### src/rtl/bpm_link_stats_if.sv
// rtl/bpm_link_stats_if.sv - link reader to statistics block strobe/payload bundle
//
// Signals:
//   statusStrobe  one-cycle pulse, statusCode valid
//   statusCode    0 success, 1 bad header, 2 bad size, 3 bad packet
//   outputStrobe  one-cycle pulse, outputData valid (good packet)
//   outputData    [111:96] header low half, [95:64] X, [63:32] Y, [31:0] S
// Modports:
//   master  link reader side (drives)
//   slave   statistics side (samples)

interface bpm_link_stats_if;
    logic         statusStrobe;
    logic [1:0]   statusCode;
    logic         outputStrobe;
    logic [111:0] outputData;

    modport master (
        output statusStrobe,
        output statusCode,
        output outputStrobe,
        output outputData
    );

    modport slave (
        input statusStrobe,
        input statusCode,
        input outputStrobe,
        input outputData
    );
endinterface

### src/rtl/bpm_link_stats.sv
// rtl/bpm_link_stats.sv - per-link reception statistics and link-health monitor
//
// Parameters:
//   COUNT_WIDTH     width of every event counter
//   TIMEOUT_CYCLES  status-free cycles after which an up link goes down (>=2)
//   ERR_LIMIT       consecutive non-success statuses that force an up link down (1..15)
// Ports:
//   clk             Aurora receiver AXI clock
//   rst_n           asynchronous active-low reset
//   link            slave side of the reader strobe/payload bundle
//   snapshotStrobe  one-cycle pulse: latch and clear live counters
//   snapSuccess, snapBadHeader, snapBadSize, snapBadPacket  latched per-code counts
//   snapLinkDowns   latched up->down transition count
//   snapValid       high from the first snapshot onward
//   lastHeader      outputData[111:96] of most recent good packet
//   linkUp          current link state

module bpm_link_stats #(
    parameter int COUNT_WIDTH    = 16,
    parameter int TIMEOUT_CYCLES = 156250,
    parameter int ERR_LIMIT      = 4
) (
    input  logic                   clk,
    input  logic                   rst_n,
    bpm_link_stats_if.slave        link,
    input  logic                   snapshotStrobe,
    output logic [COUNT_WIDTH-1:0] snapSuccess,
    output logic [COUNT_WIDTH-1:0] snapBadHeader,
    output logic [COUNT_WIDTH-1:0] snapBadSize,
    output logic [COUNT_WIDTH-1:0] snapBadPacket,
    output logic [COUNT_WIDTH-1:0] snapLinkDowns,
    output logic                   snapValid,
    output logic [15:0]            lastHeader,
    output logic                   linkUp
);

    localparam int IDLE_W = (TIMEOUT_CYCLES > 2) ? $clog2(TIMEOUT_CYCLES) : 1;
    localparam logic [IDLE_W-1:0]      IDLE_MAX = IDLE_W'(TIMEOUT_CYCLES - 1);
    localparam logic [3:0]             ERR_MAX  = 4'(ERR_LIMIT);
    localparam logic [COUNT_WIDTH-1:0] CNT_ONE  = COUNT_WIDTH'(1);
    localparam logic [COUNT_WIDTH-1:0] CNT_SAT  = {COUNT_WIDTH{1'b1}};

    typedef enum logic {
        ST_DOWN = 1'b0,
        ST_UP   = 1'b1
    } state_t;

    state_t                  state;
    logic [COUNT_WIDTH-1:0]  live_cnt [4];
    logic [COUNT_WIDTH-1:0]  snap_cnt [4];
    logic [COUNT_WIDTH-1:0]  live_downs;
    logic [COUNT_WIDTH-1:0]  snap_downs;
    logic [IDLE_W-1:0]       idle_cnt;
    logic [3:0]              err_run;
    logic                    snap_valid_q;
    logic [15:0]             last_header_q;

    logic                    is_success;
    logic                    is_error;
    logic                    err_hit;
    logic                    timeout_hit;
    logic                    link_drop;
    logic                    link_rise;
    logic [3:0]              code_hit;

    // Only the header half of the payload is of interest here.
    logic unused_payload;
    assign unused_payload = ^link.outputData[95:0];

    function automatic logic [COUNT_WIDTH-1:0] sat_inc(input logic [COUNT_WIDTH-1:0] v);
        return (v == CNT_SAT) ? v : v + CNT_ONE;
    endfunction

    always_comb begin
        is_success  = link.statusStrobe && (link.statusCode == 2'd0);
        is_error    = link.statusStrobe && (link.statusCode != 2'd0);
        // Widened compare so a run already at 15 cannot wrap into a false miss.
        err_hit     = is_error && (({1'b0, err_run} + 5'd1) >= {1'b0, ERR_MAX});
        // A strobe in the terminal-count cycle clears idle and beats the timeout.
        timeout_hit = !link.statusStrobe && (idle_cnt == IDLE_MAX);
        link_drop   = (state == ST_UP) && (timeout_hit || err_hit);
        link_rise   = (state == ST_DOWN) && is_success;
        for (int i = 0; i < 4; i++) begin
            code_hit[i] = link.statusStrobe && (link.statusCode == 2'(i));
        end
    end

    always_ff @(posedge clk or negedge rst_n) begin
        if (!rst_n) begin
            state         <= ST_DOWN;
            live_downs    <= '0;
            snap_downs    <= '0;
            idle_cnt      <= '0;
            err_run       <= '0;
            snap_valid_q  <= 1'b0;
            last_header_q <= '0;
            for (int i = 0; i < 4; i++) begin
                live_cnt[i] <= '0;
                snap_cnt[i] <= '0;
            end
        end else begin
            // Link state
            if (link_drop) begin
                state <= ST_DOWN;
            end else if (link_rise) begin
                state <= ST_UP;
            end

            // Idle tracker saturates so a long-dead link never re-fires.
            if (link.statusStrobe) begin
                idle_cnt <= '0;
            end else if (idle_cnt != IDLE_MAX) begin
                idle_cnt <= idle_cnt + 1'b1;
            end

            if (is_success) begin
                err_run <= '0;
            end else if (is_error && (err_run < ERR_MAX)) begin
                err_run <= err_run + 4'd1;
            end

            // Coincident snapshot: snap gets the pre-event value and the
            // event opens the new interval.
            for (int i = 0; i < 4; i++) begin
                if (snapshotStrobe) begin
                    snap_cnt[i] <= live_cnt[i];
                    live_cnt[i] <= code_hit[i] ? CNT_ONE : '0;
                end else if (code_hit[i]) begin
                    live_cnt[i] <= sat_inc(live_cnt[i]);
                end
            end

            if (snapshotStrobe) begin
                snap_downs   <= live_downs;
                live_downs   <= link_drop ? CNT_ONE : '0;
                snap_valid_q <= 1'b1;
            end else if (link_drop) begin
                live_downs <= sat_inc(live_downs);
            end

            if (link.outputStrobe) begin
                last_header_q <= link.outputData[111:96];
            end
        end
    end

    assign snapSuccess   = snap_cnt[0];
    assign snapBadHeader = snap_cnt[1];
    assign snapBadSize   = snap_cnt[2];
    assign snapBadPacket = snap_cnt[3];
    assign snapLinkDowns = snap_downs;
    assign snapValid     = snap_valid_q;
    assign lastHeader    = last_header_q;
    assign linkUp        = (state == ST_UP);

endmodule

### src/flat_wrapper.sv
// flat-port wrapper written by rule: the top's interface ports become plain ports
module bpm_link_stats_flat 
#(
    parameter int COUNT_WIDTH    = 16,
    parameter int TIMEOUT_CYCLES = 156250,
    parameter int ERR_LIMIT      = 4
)
  (clk, rst_n, snapshotStrobe, snapSuccess, snapBadHeader, snapBadSize, snapBadPacket, snapLinkDowns, snapValid, lastHeader, linkUp, link_statusStrobe, link_statusCode, link_outputStrobe, link_outputData);
  bpm_link_stats_if link_i ();
  input  logic clk;
  input  logic rst_n;
  input  logic snapshotStrobe;
  output logic [COUNT_WIDTH-1:0] snapSuccess;
  output logic [COUNT_WIDTH-1:0] snapBadHeader;
  output logic [COUNT_WIDTH-1:0] snapBadSize;
  output logic [COUNT_WIDTH-1:0] snapBadPacket;
  output logic [COUNT_WIDTH-1:0] snapLinkDowns;
  output logic snapValid;
  output logic [15:0] lastHeader;
  output logic linkUp;
  input wire logic [$bits(link_i.statusStrobe)-1:0] link_statusStrobe;
  input wire logic [$bits(link_i.statusCode)-1:0] link_statusCode;
  input wire logic [$bits(link_i.outputStrobe)-1:0] link_outputStrobe;
  input wire logic [$bits(link_i.outputData)-1:0] link_outputData;
  assign link_i.statusStrobe = link_statusStrobe;
  assign link_i.statusCode = link_statusCode;
  assign link_i.outputStrobe = link_outputStrobe;
  assign link_i.outputData = link_outputData;
  bpm_link_stats #(.COUNT_WIDTH(COUNT_WIDTH), .TIMEOUT_CYCLES(TIMEOUT_CYCLES), .ERR_LIMIT(ERR_LIMIT)) u_core (.clk(clk), .rst_n(rst_n), .link(link_i), .snapshotStrobe(snapshotStrobe), .snapSuccess(snapSuccess), .snapBadHeader(snapBadHeader), .snapBadSize(snapBadSize), .snapBadPacket(snapBadPacket), .snapLinkDowns(snapLinkDowns), .snapValid(snapValid), .lastHeader(lastHeader), .linkUp(linkUp));
endmodule
### config.mk
export PLATFORM = asap7
export DESIGN_NAME = bpm_link_stats_flat
export DESIGN_NICKNAME = d
export VERILOG_FILES = /design/src/rtl/bpm_link_stats_if.sv /design/src/rtl/bpm_link_stats.sv /design/src/flat_wrapper.sv
export SDC_FILE = /design/constraint.sdc
export NUM_CORES = 1
export LEC_CHECK = 0
export BUFFER_PORTS_ARGS = -buffer_cell BUFx2_ASAP7_75t_R
export CAP_MARGIN = 25
export CELL_PAD_IN_SITES_DETAIL_PLACEMENT = 0
export CELL_PAD_IN_SITES_GLOBAL_PLACEMENT = 1
export CORE_AREA = 3 3 28.1 15.8
export CORNER = TC
export DETAILED_ROUTE_END_ITERATION = 8
export DIE_AREA = 0 0 31.1 18.8
export PLACE_DENSITY_LB_ADDON = 0.1
export SLEW_MARGIN = 25
export SYNTH_ARGS = -nofsm -noshare
export SYNTH_HDL_FRONTEND = slang
export SYNTH_SLANG_ARGS = --single-unit
### constraint.sdc
# times in ps, capacitances in fF
create_clock -name clk -period 410 [get_ports clk]
set_input_delay 0 -clock clk [delete_from_list [all_inputs] [get_ports clk]]
set_output_delay 0 -clock clk [all_outputs]
set_load 0.5 [all_outputs]
==> results.tsv, run 1 <==
stage	metric	value	unit
critical_path	start_kind	register	
yosys	synthArstFlopShare	100	%
yosys	syn_inst	928	
global_routing	grt_usage	6.13	%
yosys	synth_comb_area_leader	simple AND/OR/NAND/NOR gates	
power_and_ir_drop	irDropWorstVdd	2.97	mV
detailed_routing	highest_layer	M5	
floorplanning	ioPinCount	217	
placed_design	place_congestion	0.549	
power_and_ir_drop	switching_power	355	µW
run_status	status	completed	
sta	setup_viol	0	
run	drv_cap	0	
clock_network	cts_sinks	200	
power_and_ir_drop	p_sw_share	29.4	%
global_routing	grt_max_degree	104	
detailed_routing	dr_wl_m4	167	µm
yosys	yosysWarnings	1	
placed_design	portBuffers	120	
critical_path	arrival	432	ps
sta	maxSlewHeadroom	42.1	%
yosys	syn-mean-instance-area	0.151	µm²
sta	max_clock_freq	2.67	GHz
clock_network	worstSkewPairLatency	82	ps
sta	finalClockSkew	8.61	ps
global_routing	first_global_vias	8772	
floorplanning	start_util	45.1	%
detailed_routing	drt_iter0_drc	223	
detailed_routing	drc	0	
sta	drv_slew	0	
detailed_routing	vias	9456	
yosys	yosys-top-cells-count	200 x DFFASRHQNx1, 122 x INVx1, 114 x NAND2x1	
final_layout	drive_gt1_share	32.4	%
global_routing	gr-total-overflow	0	
yosys	yosysTopAreaCell	DFFASRHQNx1	
power_and_ir_drop	p_leak	0.116	µW
yosys	synth-simple-area-share	24.0	%
yosys	synth_xor_area_share	2.74	%
sta	fin_setup_tns	0	ps
final_layout	finalNonFillerCells	1428	
sta	hold_violations	0	
critical_path	crit_path_end_kind	register	
power_and_ir_drop	p_int	854	µW
placed_design	place_inst	1311	
floorplanning	dieArea	585	µm²
clock_network	post-cts-setup-buffer-count	0	
yosys	synthFlopType	DFFASRHQNx1	
sta	tightest_slew	185	ps
power_and_ir_drop	pwr-share-seq	36.2	%
sta	fin_crit	374	ps
power_and_ir_drop	powerDensity	6990	nW/µm²
final_layout	areaGrowthSynthToFinish	23.3	%
yosys	synth_compound_area_share	13.0	%
yosys	ys_types	35	
detailed_routing	viasPerCell	6.62	
detailed_routing	ant_nets	0	
placed_design	hpwl	1.98	mm
floorplanning	die_h	18.8	µm
clock_network	htree_levels	4	
detailed_routing	drt-pass1-iter-count	4	
yosys	yosysTopAreaCellShare	54.0	%
clock_network	clk_path_buf_depth	2	
floorplanning	die_width	31.1	µm
hold_path	hp-class	input pin to register	
clock_network	cts-buffers-inserted	17	
yosys	yosysMostFrequentCell	DFFASRHQNx1	
clock_network	cts_tree	done	
detailed_routing	totalWireLength	2.92	mm
final_layout	n_antenna_cell	0	
yosys	seq_area_frac_synth	54.0	%
yosys	synth_area_leaders	DFFASRHQNx1 54%, NAND2x1 7.1%, OA21x2 6.5%, INVx1 3.8%, NOR2x1 3.0%	
floorplanning	rows	46	
power_and_ir_drop	power_frac_comb	15.2	%
clock_network	hold_buffers	84	
global_routing	grt_pass1_wl	4.63	mm
yosys	synth_area	140	µm²
yosys	synth-adder-area-share	0	%
clock_network	clkTransAtPathRegs	15	ps
critical_path	crit_path_max_fanout	15	
detailed_routing	drt-m2-wl	1.16	mm
clock_network	cts-root-buf	BUFx8	
sta	rsz0062_at_grt	false	
critical_path	crit_type	register to register	
yosys	synth_seq_cells	200	
final_layout	fin_nets	1442	
floorplanning	core_area	311	µm²
power_and_ir_drop	clkPwrFrac	48.6	%
detailed_routing	wl_m3	1.46	mm
critical_path	critPathRequiredTime	468	ps
sta	finalCritPeriodShare	91.2	%
detailed_routing	routedWlPerCell	2.04	µm
==> layout make-up <==
class | instances | area, µm²
clock buffers | 25 | 6.75
clock inverters | 7 | 0.627
fillers | 1686 | 138
inverters | 122 | 5.35
multi-input cells | 561 | 55.9
flip-flops and latches | 200 | 75.8
well taps | 92 | 2.68
tie cells | 200 | 8.75
repair buffers | 221 | 17.2
==> path summary, 6_finish.rpt <==
kind / cells past startpoint / endpoint / slack [ps] / from
max: 6 / u_core.live_downs[9]$_DFFE_PN0P_ / 36 / u_core.idle_cnt[13]$_DFFE_PN0P_
min: 3 / u_core.lastHeader[2]$_DFFE_PN0P_ / 3 / link_outputStrobe
max reg2reg: 6 / u_core.live_downs[9]$_DFFE_PN0P_ / 36 / u_core.idle_cnt[13]$_DFFE_PN0P_
min reg2reg: 1 / u_core.snapValid$_DFFE_PN0P_ / 55 / u_core.snapValid$_DFFE_PN0P_
max in group asynchronous: 7 / u_core.snapLinkDowns[12]$_DFFE_PN0P_ / 284 / rst_n
min in group asynchronous: 6 / u_core.snapBadSize[7]$_DFFE_PN0P_ / 8 / rst_n
==> layer usage <==
| layer | track usage (%) | up-vias |
|---|---|---|
| M4 | 1.76 | 109 |
| M1 | - | 3623 |
| M7 | 0 | - |
| M5 | 1.92 | 0 |
| M2 | 13.7 | 5363 |
| M6 | 0 | 0 |
| M3 | 12.4 | 361 |
==> cells in the final DEF (no fill, tap or decap), types with 4 or more instances in the layout <==
cell type and n:
INVx4 4, OR4x1 28, OA21x2 89, OAI21x1 22, OR3x1 44, OR5x1 15, XOR2x2 12, AO21x1 34
BUFx6f 6, OA211x2 8, NOR3x1 7, BUFx16f 16, BUFx10 5, NOR2x1 48, NAND2x1 114, XNOR2x2 12
INVx1 121, BUFx2 202, BUFx3 10, AND2x2 26, TIEHIx1 200, DFFASRHQNx1 200, AOI21x1 14, BUFx8 4
AND3x1 45, OR2x2 25
==> power groups by stage <==
stage                     Sequential [µW]  Clock (µW)  Combinational, µW
after floorplan                       443           0                114
after global placement                446           0                167
after detailed placement              446           0                168
after CTS                             438         596                185
after global routing                  439         614                198
final                                 438         588                183
==> per-stage QoR <==
step | setup WS, ps | util, % | power [µW] | instance area, µm² | hold WS, ps
2_1_floorplan | 62.2 | - | 557 | 149 | -21.2
3_3_place_gp | 38.5 | 51.1 | 612 | 159 | 23.8
3_5_place_dp | 37.4 | 51.1 | 614 | 159 | 24.2
4_1_cts | 36.5 | 55.5 | 1220 | 173 | 0.561
5_1_grt | 26.8 | 55.6 | 1250 | 173 | 2.23
6_report | 36.0 | 55.6 | 1210 | 173 | 2.63
==> registers in the layout, summed over array words and instances (netlist names) <==
register / flops
u_core.snapBadHeader: 16
u_core.idle_cnt: 18
u_core.snapBadSize: 16
u_core.live_downs: 16
u_core.linkUp: 1
u_core.snapSuccess: 16
u_core.snapLinkDowns: 16
u_core.snapBadPacket: 16
u_core.err_run: 4
u_core.lastHeader: 16
u_core.live_cnt: 64
u_core.snapValid: 1
==> worst max-delay path: stages (launching register included) <==
cell,delay (ps)
DFFASRHQNx1,75
OR4x1,43
OR4x1,43
OR5x2,68
AO21x2,52
OR5x1,57
OAI21x1,10
==> cells by family (layout without fill, tap and decap cells) <==
logic type,after synthesis,count (layout)
other cells,1,200
compound gates,174,174
flops,200,200
buf+inv,166,375
xor+xnor,24,24
simple gates,363,363
(Power assumes the default switching activity.)
==> run 2: changes to the inputs <==
Settings changed: BUFFER_PORTS_ARGS -buffer_cell BUFx2_ASAP7_75t_R to -buffer_cell BUFx4_ASAP7_75t_R, CAP_MARGIN 25 to 0.
==> results.tsv, run 2 (synthesis gave the netlist of run 1 again) <==
stage	metric	value	unit	change
sta	drv_slew	0		unchanged
power_and_ir_drop	powerDensity	6900	nW/µm²	-1.2%
critical_path	crit_type	register to register		
hold_path	hp-start	link_statusCode[1]		
detailed_routing	viasPerCell	6.72		+1.4%
clock_network	cts_tree	done		
sta	max_clock_freq	2.70	GHz	+1.1%
placed_design	hpwl	1.98	mm	about the same
sta	fin_crit	370	ps	-4.11 ps
floorplanning	start_util	45.1	%	unchanged
final_layout	n_fill_cell	1643		-2.6%
run	drv_cap	0		unchanged
global_routing	grt_max_degree	96		-7.7%
final_layout	drive_gt1_share	32.1	%	-0.30 points
sta	rsz0062_at_grt	false		
floorplanning	die_h	18.8	µm	unchanged
detailed_routing	routedWlPerCell	2.05	µm	+0.18%
critical_path	crit_path_max_fanout	9		-6
critical_path	startpoint	u_core.idle_cnt[13]$_DFFE_PN0P_		
final_layout	regMostFlops	u_core.live_cnt		
final_layout	largest_register_ffs	64		unchanged
clock_network	cts_sinks	200		unchanged
power_and_ir_drop	totalPowerFinal	1210	µW	about the same
sta	maxSlewHeadroom	19.7	%	-22 points
power_and_ir_drop	p_leak	0.121	µW	+3.9%
detailed_routing	vias	9551		+1.0%
placed_design	portBuffers	120		unchanged
detailed_routing	drc	0		unchanged
critical_path	crit_chain	OR4x1 -> OR4x1 -> OR5x2 -> AO21x2 -> BUFx3 -> OAI21x1 -> OA211x2		
critical_path	crit_path_end_kind	register		
final_layout	fin_nets	1436		-0.42%
floorplanning	core_area	311	µm²	unchanged
floorplanning	rows	46		unchanged
final_layout	areaGrowthSynthToFinish	24.9	%	
critical_path	r2r_start	u_core.idle_cnt[13]$_DFFE_PN0P_		
final_layout	n_antenna_cell	0		unchanged
clock_network	worstSkewPairLatency	83	ps	about the same
clock_network	post-cts-setup-buffer-count	0		unchanged
global_routing	grt_pass1_wl	4.61	mm	-0.58%
power_and_ir_drop	irDropWorstVdd	3.01	mV	+1.4%
critical_path	start_kind	register		
hold_path	hp-class	input pin to register		
detailed_routing	totalWireLength	2.91	mm	-0.24%
critical_path	cp_common_cell	OR4x1		
detailed_routing	drt-pass1-iter-count	3		-1
final_layout	regArea	75.8	µm²	unchanged
final_layout	post-route-util	56.3	%	+0.72 points
critical_path	critPathSlowestCell	DFFASRHQNx1		
floorplanning	ioPinCount	217		unchanged
critical_path	rr_worst_depth	7		+1
sta	setup_viol	0		unchanged
detailed_routing	drt_iter0_drc	262		+17%
final_layout	reg.largest.list	u_core.live_cnt: 64 flops, u_core.idle_cnt: 18 flops		
global_routing	grt_usage	6.07	%	-0.057 points
sta	fin_setup_tns	0	ps	unchanged
sta	hold_violations	0		unchanged
critical_path	arrival	432	ps	about the same
placed_design	place_congestion	0.539		-1.7%
critical_path	critPathRequiredTime	472	ps	+4 ps
clock_network	cts-buffers-inserted	17		unchanged
detailed_routing	drt-m2-wl	1.15	mm	-0.86%
clock_network	htree_levels	4		unchanged
run_status	status	completed		
critical_path	cp_num_cells	7		+1
sta	finalCritPeriodShare	90.2	%	-1.0 points
critical_path	path_delay_family	simple AND/OR/NAND/NOR gates		
detailed_routing	dr_wl_m4	169	µm	+1.2%
clock_network	clk_path_buf_depth	2		unchanged
global_routing	first_global_vias	9047		+3.1%
final_layout	multi_input_area	55.9	µm²	unchanged
hold_path	holdPathStages	5		+2
critical_path	worst_path_largest_cell_delay	75	ps	about the same
sta	finalClockSkew	9.57	ps	+0.963 ps
clock_network	cts-root-buf	BUFx8		
critical_path	cp.buffers_inverters	1		+1
detailed_routing	wl_m3	1.46	mm	about the same
clock_network	clkTransAtPathRegs	15	ps	about the same
detailed_routing	ant_nets	0		unchanged
floorplanning	dieArea	585	µm²	unchanged
final_layout	layout_common_cells	200 x DFFASRHQNx1, 200 x TIEHIx1, 121 x INVx1, 118 x BUFx4, 114 x NAND2x1		
floorplanning	die_width	31.1	µm	unchanged
sta	tightest_slew	257	ps	+71.8 ps
global_routing	gr-total-overflow	0		unchanged
## run 2: cell count changes in the layout (fill, tap and decap cells not counted), sizes merged
cell	before	now
BUF	246	238
INV	129	131
## run 2: area by class of cell
| type | instances | area share [%] |
|---|---|---|
| timing repair buffer | 215 | 11.3 |
| tie | 200 | 4.99 |
| inverter | 122 | 3.05 |
| clock inverter | 9 | 0.407 |
| tap | 92 | 1.53 |
| clock buffer | 23 | 3.65 |
| sequential | 200 | 43.2 |
| multi-input combinational | 561 | 31.9 |
## run 2: through the flow
step           cells  hold slack [ps]  setup WS, ps  cell area, µm²
2_1_floorplan   1127            -21.2          62.2             149
3_3_place_gp    1306             31.5          50.7             162
3_5_place_dp    1306             31.8          46.8             162
4_1_cts         1422             1.79          40.3             175
5_1_grt         1422             1.77          32.0             175
6_report        1422             2.88          40.1             175
## run 2: power by group
group	internal (µW)	switching, µW
Sequential	417	21.1
Clock	337	234
Combinational	101	99.3
Total	856	355
## run 2: final timing paths
path / end / slack (ps)
max: u_core.live_downs[2]$_DFFE_PN0P_ / 40
min: u_core.live_cnt[0]$_DFFE_PN0P_ / 3
max reg2reg: u_core.live_downs[2]$_DFFE_PN0P_ / 40
min reg2reg: u_core.snapValid$_DFFE_PN0P_ / 56
max in group asynchronous: u_core.snapSuccess[5]$_DFFE_PN0P_ / 321
min in group asynchronous: u_core.snapBadSize[6]$_DFFE_PN0P_ / 13
## run 2: timing repair
item / CTS / global route
endpoints found under the setup margin: 0 / 0
hold endpoints to repair: 123 / 0
hold buffers: 84 / 0
## run 2: worst reg2reg max path: stages (launching register included)
cell and delay, ps:
DFFASRHQNx1 75, OR4x1 44, OR4x1 43, OR5x2 69
AO21x2 43, BUFx3 33, OAI21x1 15, OA211x2 28
## run 2: per-layer routing
layer	global-route usage, %	part of all wire [%]
M6	0	0
M5	1.91	4.3
M7	0	0
M2	13.1	40
M3	12.8	50
M4	1.62	5.8
==> run 3: changes to the inputs <==
Settings changed: CORE_AREA 3 3 28.1 15.8 to 3 3 27.9 15.7, CTS_BUF_LIST set to BUFx4_ASAP7_75t_R, DIE_AREA 0 0 31.1 18.8 to 0 0 30.9 18.7.
==> results.tsv, run 3 (synthesis gave the netlist of run 1 again) <==
stage	metric	value	unit	change
run_status	status	completed		
critical_path	rr_worst_depth	6		-1
critical_path	cp_common_cell	OR4x1		
final_layout	fin_nets	1442		+0.42%
detailed_routing	drt_iter0_drc	184		-30%
final_layout	layout_common_cells	200 x DFFASRHQNx1, 200 x TIEHIx1, 135 x BUFx4, 121 x INVx1, 114 x NAND2x1		
floorplanning	rows	46		unchanged
global_routing	grt_util_m3	12.5	%	-0.31 points
critical_path	cp.buffers_inverters	0		-1
global_routing	grt_usage	6.01	%	-0.061 points
critical_path	start_kind	register		
power_and_ir_drop	totalPowerFinal	920	µW	-24%
detailed_routing	drt-pass1-iter-count	4		+1
placed_design	portBuffers	120		unchanged
sta	setup_viol	0		unchanged
global_routing	grtUsagem2	13.3	%	+0.20 points
sta	drv_slew	0		unchanged
global_routing	gr-total-overflow	0		unchanged
sta	max_clock_freq	2.66	GHz	-1.4%
clock_network	worstSkewPairLatency	81	ps	about the same
critical_path	critPathSlowestCell	DFFASRHQNx1		
final_layout	drive_gt1_share	32.4	%	+0.30 points
detailed_routing	vias	9439		-1.2%
detailed_routing	viasPerCell	6.61		-1.6%
global_routing	grtUsagem4	1.84	%	+0.22 points
sta	hold_violations	0		unchanged
detailed_routing	routedWlPerCell	1.99	µm	-2.9%
critical_path	worst-r2r-setup-slack	35	ps	-5 ps
critical_path	crit_path_end_kind	register		
final_layout	post-route-util	55.7	%	-0.67 points
sta	finalClockSkew	6.82	ps	-2.75 ps
final_layout	largest_register_ffs	64		unchanged
floorplanning	core_area	309	µm²	-0.86%
sta	timing.hold.ws	4.30	ps	+1.42 ps
critical_path	path_delay_family	simple AND/OR/NAND/NOR gates		
critical_path	cp_num_cells	6		-1
critical_path	crit_chain	OR4x1 -> OR4x1 -> OR5x2 -> AO21x2 -> OR5x1 -> OAI21x1		
clock_network	clk_path_buf_depth	2		unchanged
global_routing	top_usage_layer	M2		
hold_path	hp-class	input pin to register		
critical_path	critPathRequiredTime	475	ps	+3 ps
clock_network	cts_sinks	200		unchanged
hold_path	hold_path_end	u_core.idle_cnt[17]$_DFFE_PN0P_		
placed_design	place_congestion	0.542		+0.56%
clock_network	cts-buffers-inserted	17		unchanged
sta	finalCritPeriodShare	91.5	%	+1.3 points
critical_path	crit_path_max_fanout	15		+6
hold_path	holdPathStages	5		unchanged
clock_network	cts-root-buf	BUFx4		
final_layout	areaGrowthSynthToFinish	22.3	%	
clock_network	cts_tree	done		
clock_network	htree_levels	4		unchanged
global_routing	first_global_vias	8871		-1.9%
floorplanning	ioPinCount	217		unchanged
sta	rsz0062_at_grt	false		
critical_path	crit_type	register to register		
sta	tightest_slew	214	ps	-43.5 ps
run	drv_cap	0		unchanged
sta	fin_crit	375	ps	+5.43 ps
power_and_ir_drop	p_leak	0.114	µW	-5.4%
global_routing	grt_pass1_wl	4.55	mm	-1.3%
final_layout	n_antenna_cell	0		unchanged
floorplanning	dieArea	578	µm²	-1.2%
clock_network	clkTransAtPathRegs	30	ps	+14 ps
critical_path	r2r-end	u_core.live_downs[9]$_DFFE_PN0P_		
detailed_routing	totalWireLength	2.84	mm	-2.5%
placed_design	hpwl	1.97	mm	-0.44%
power_and_ir_drop	powerDensity	5360	nW/µm²	-22%
critical_path	startpoint	u_core.idle_cnt[13]$_DFFE_PN0P_		
final_layout	regMostFlops	u_core.live_cnt		
critical_path	arrival	440	ps	+8 ps
global_routing	grt_max_degree	144		+50%
power_and_ir_drop	irDropWorstVdd	2.41	mV	-20%
floorplanning	start_util	45.5	%	+0.39 points
final_layout	reg.largest.list	u_core.live_cnt: 64 flops, u_core.idle_cnt: 18 flops		
detailed_routing	ant_nets	0		unchanged
hold_path	hp-start	link_statusStrobe		
detailed_routing	drc	0		unchanged
critical_path	worst_path_largest_cell_delay	78	ps	+3 ps
sta	maxSlewHeadroom	33.3	%	+14 points
floorplanning	die_h	18.7	µm	-0.53%
critical_path	r2r_start	u_core.idle_cnt[13]$_DFFE_PN0P_		
floorplanning	die_width	30.9	µm	-0.64%
sta	fin_setup_tns	0	ps	unchanged
run 3: layer usage:
metal / vias up / wire (µm)
M7: - / 0
M6: 0 / 0
M3: 429 / 1440
M1: 3623 / -
M4: 112 / 185
M5: 0 / 108
M2: 5275 / 1110
run 3: power by group:
part | switching [µW] | internal [µW]
registers | 19.5 | 413
clock network | 198 | 88.2
logic | 99.9 | 102
run 3: worst max-delay path by stage:
stage,endpoint,slack (ps)
floorplan,u_core.live_downs[8]$_DFFE_PN0P_,62
global placement,u_core.live_downs[9]$_DFFE_PN0P_,40
detailed placement,u_core.live_downs[9]$_DFFE_PN0P_,37
CTS,u_core.live_downs[9]$_DFFE_PN0P_,39
global route,u_core.live_downs[9]$_DFFE_PN0P_,28
finish,u_core.live_downs[9]$_DFFE_PN0P_,35
run 3: layout make-up:
class                   count  area, µm²
fillers                  1625        137
well taps                  92       2.68
tie cells                 200       8.75
multi-input cells         561       55.9
flip-flops and latches    200       75.8
clock buffers              17       1.74
clock inverters            15       1.08
inverters                 122       5.35
repair buffers            221       20.5
run 3: through the flow:
stage | instances | area (µm²) | setup WS, ps
2_1_floorplan | 1127 | 149 | 62.2
3_5_place_dp | 1308 | 162 | 37.0
6_report | 1428 | 172 | 34.7
3_3_place_gp | 1308 | 162 | 40.2
5_1_grt | 1428 | 172 | 28.1
4_1_cts | 1426 | 171 | 39.1
run 3: worst reg2reg max path, delay by kind of cell (launching register included):
kind            cells  stage delay (ps)
simple gates        4              219
compound gates      2               63
flops               1               78
run 3: timing repair:
item | in CTS | in global routing
hold buffers | 86 | 1
endpoints found under the hold margin | 138 | 7
setup buffers | 0 | 0
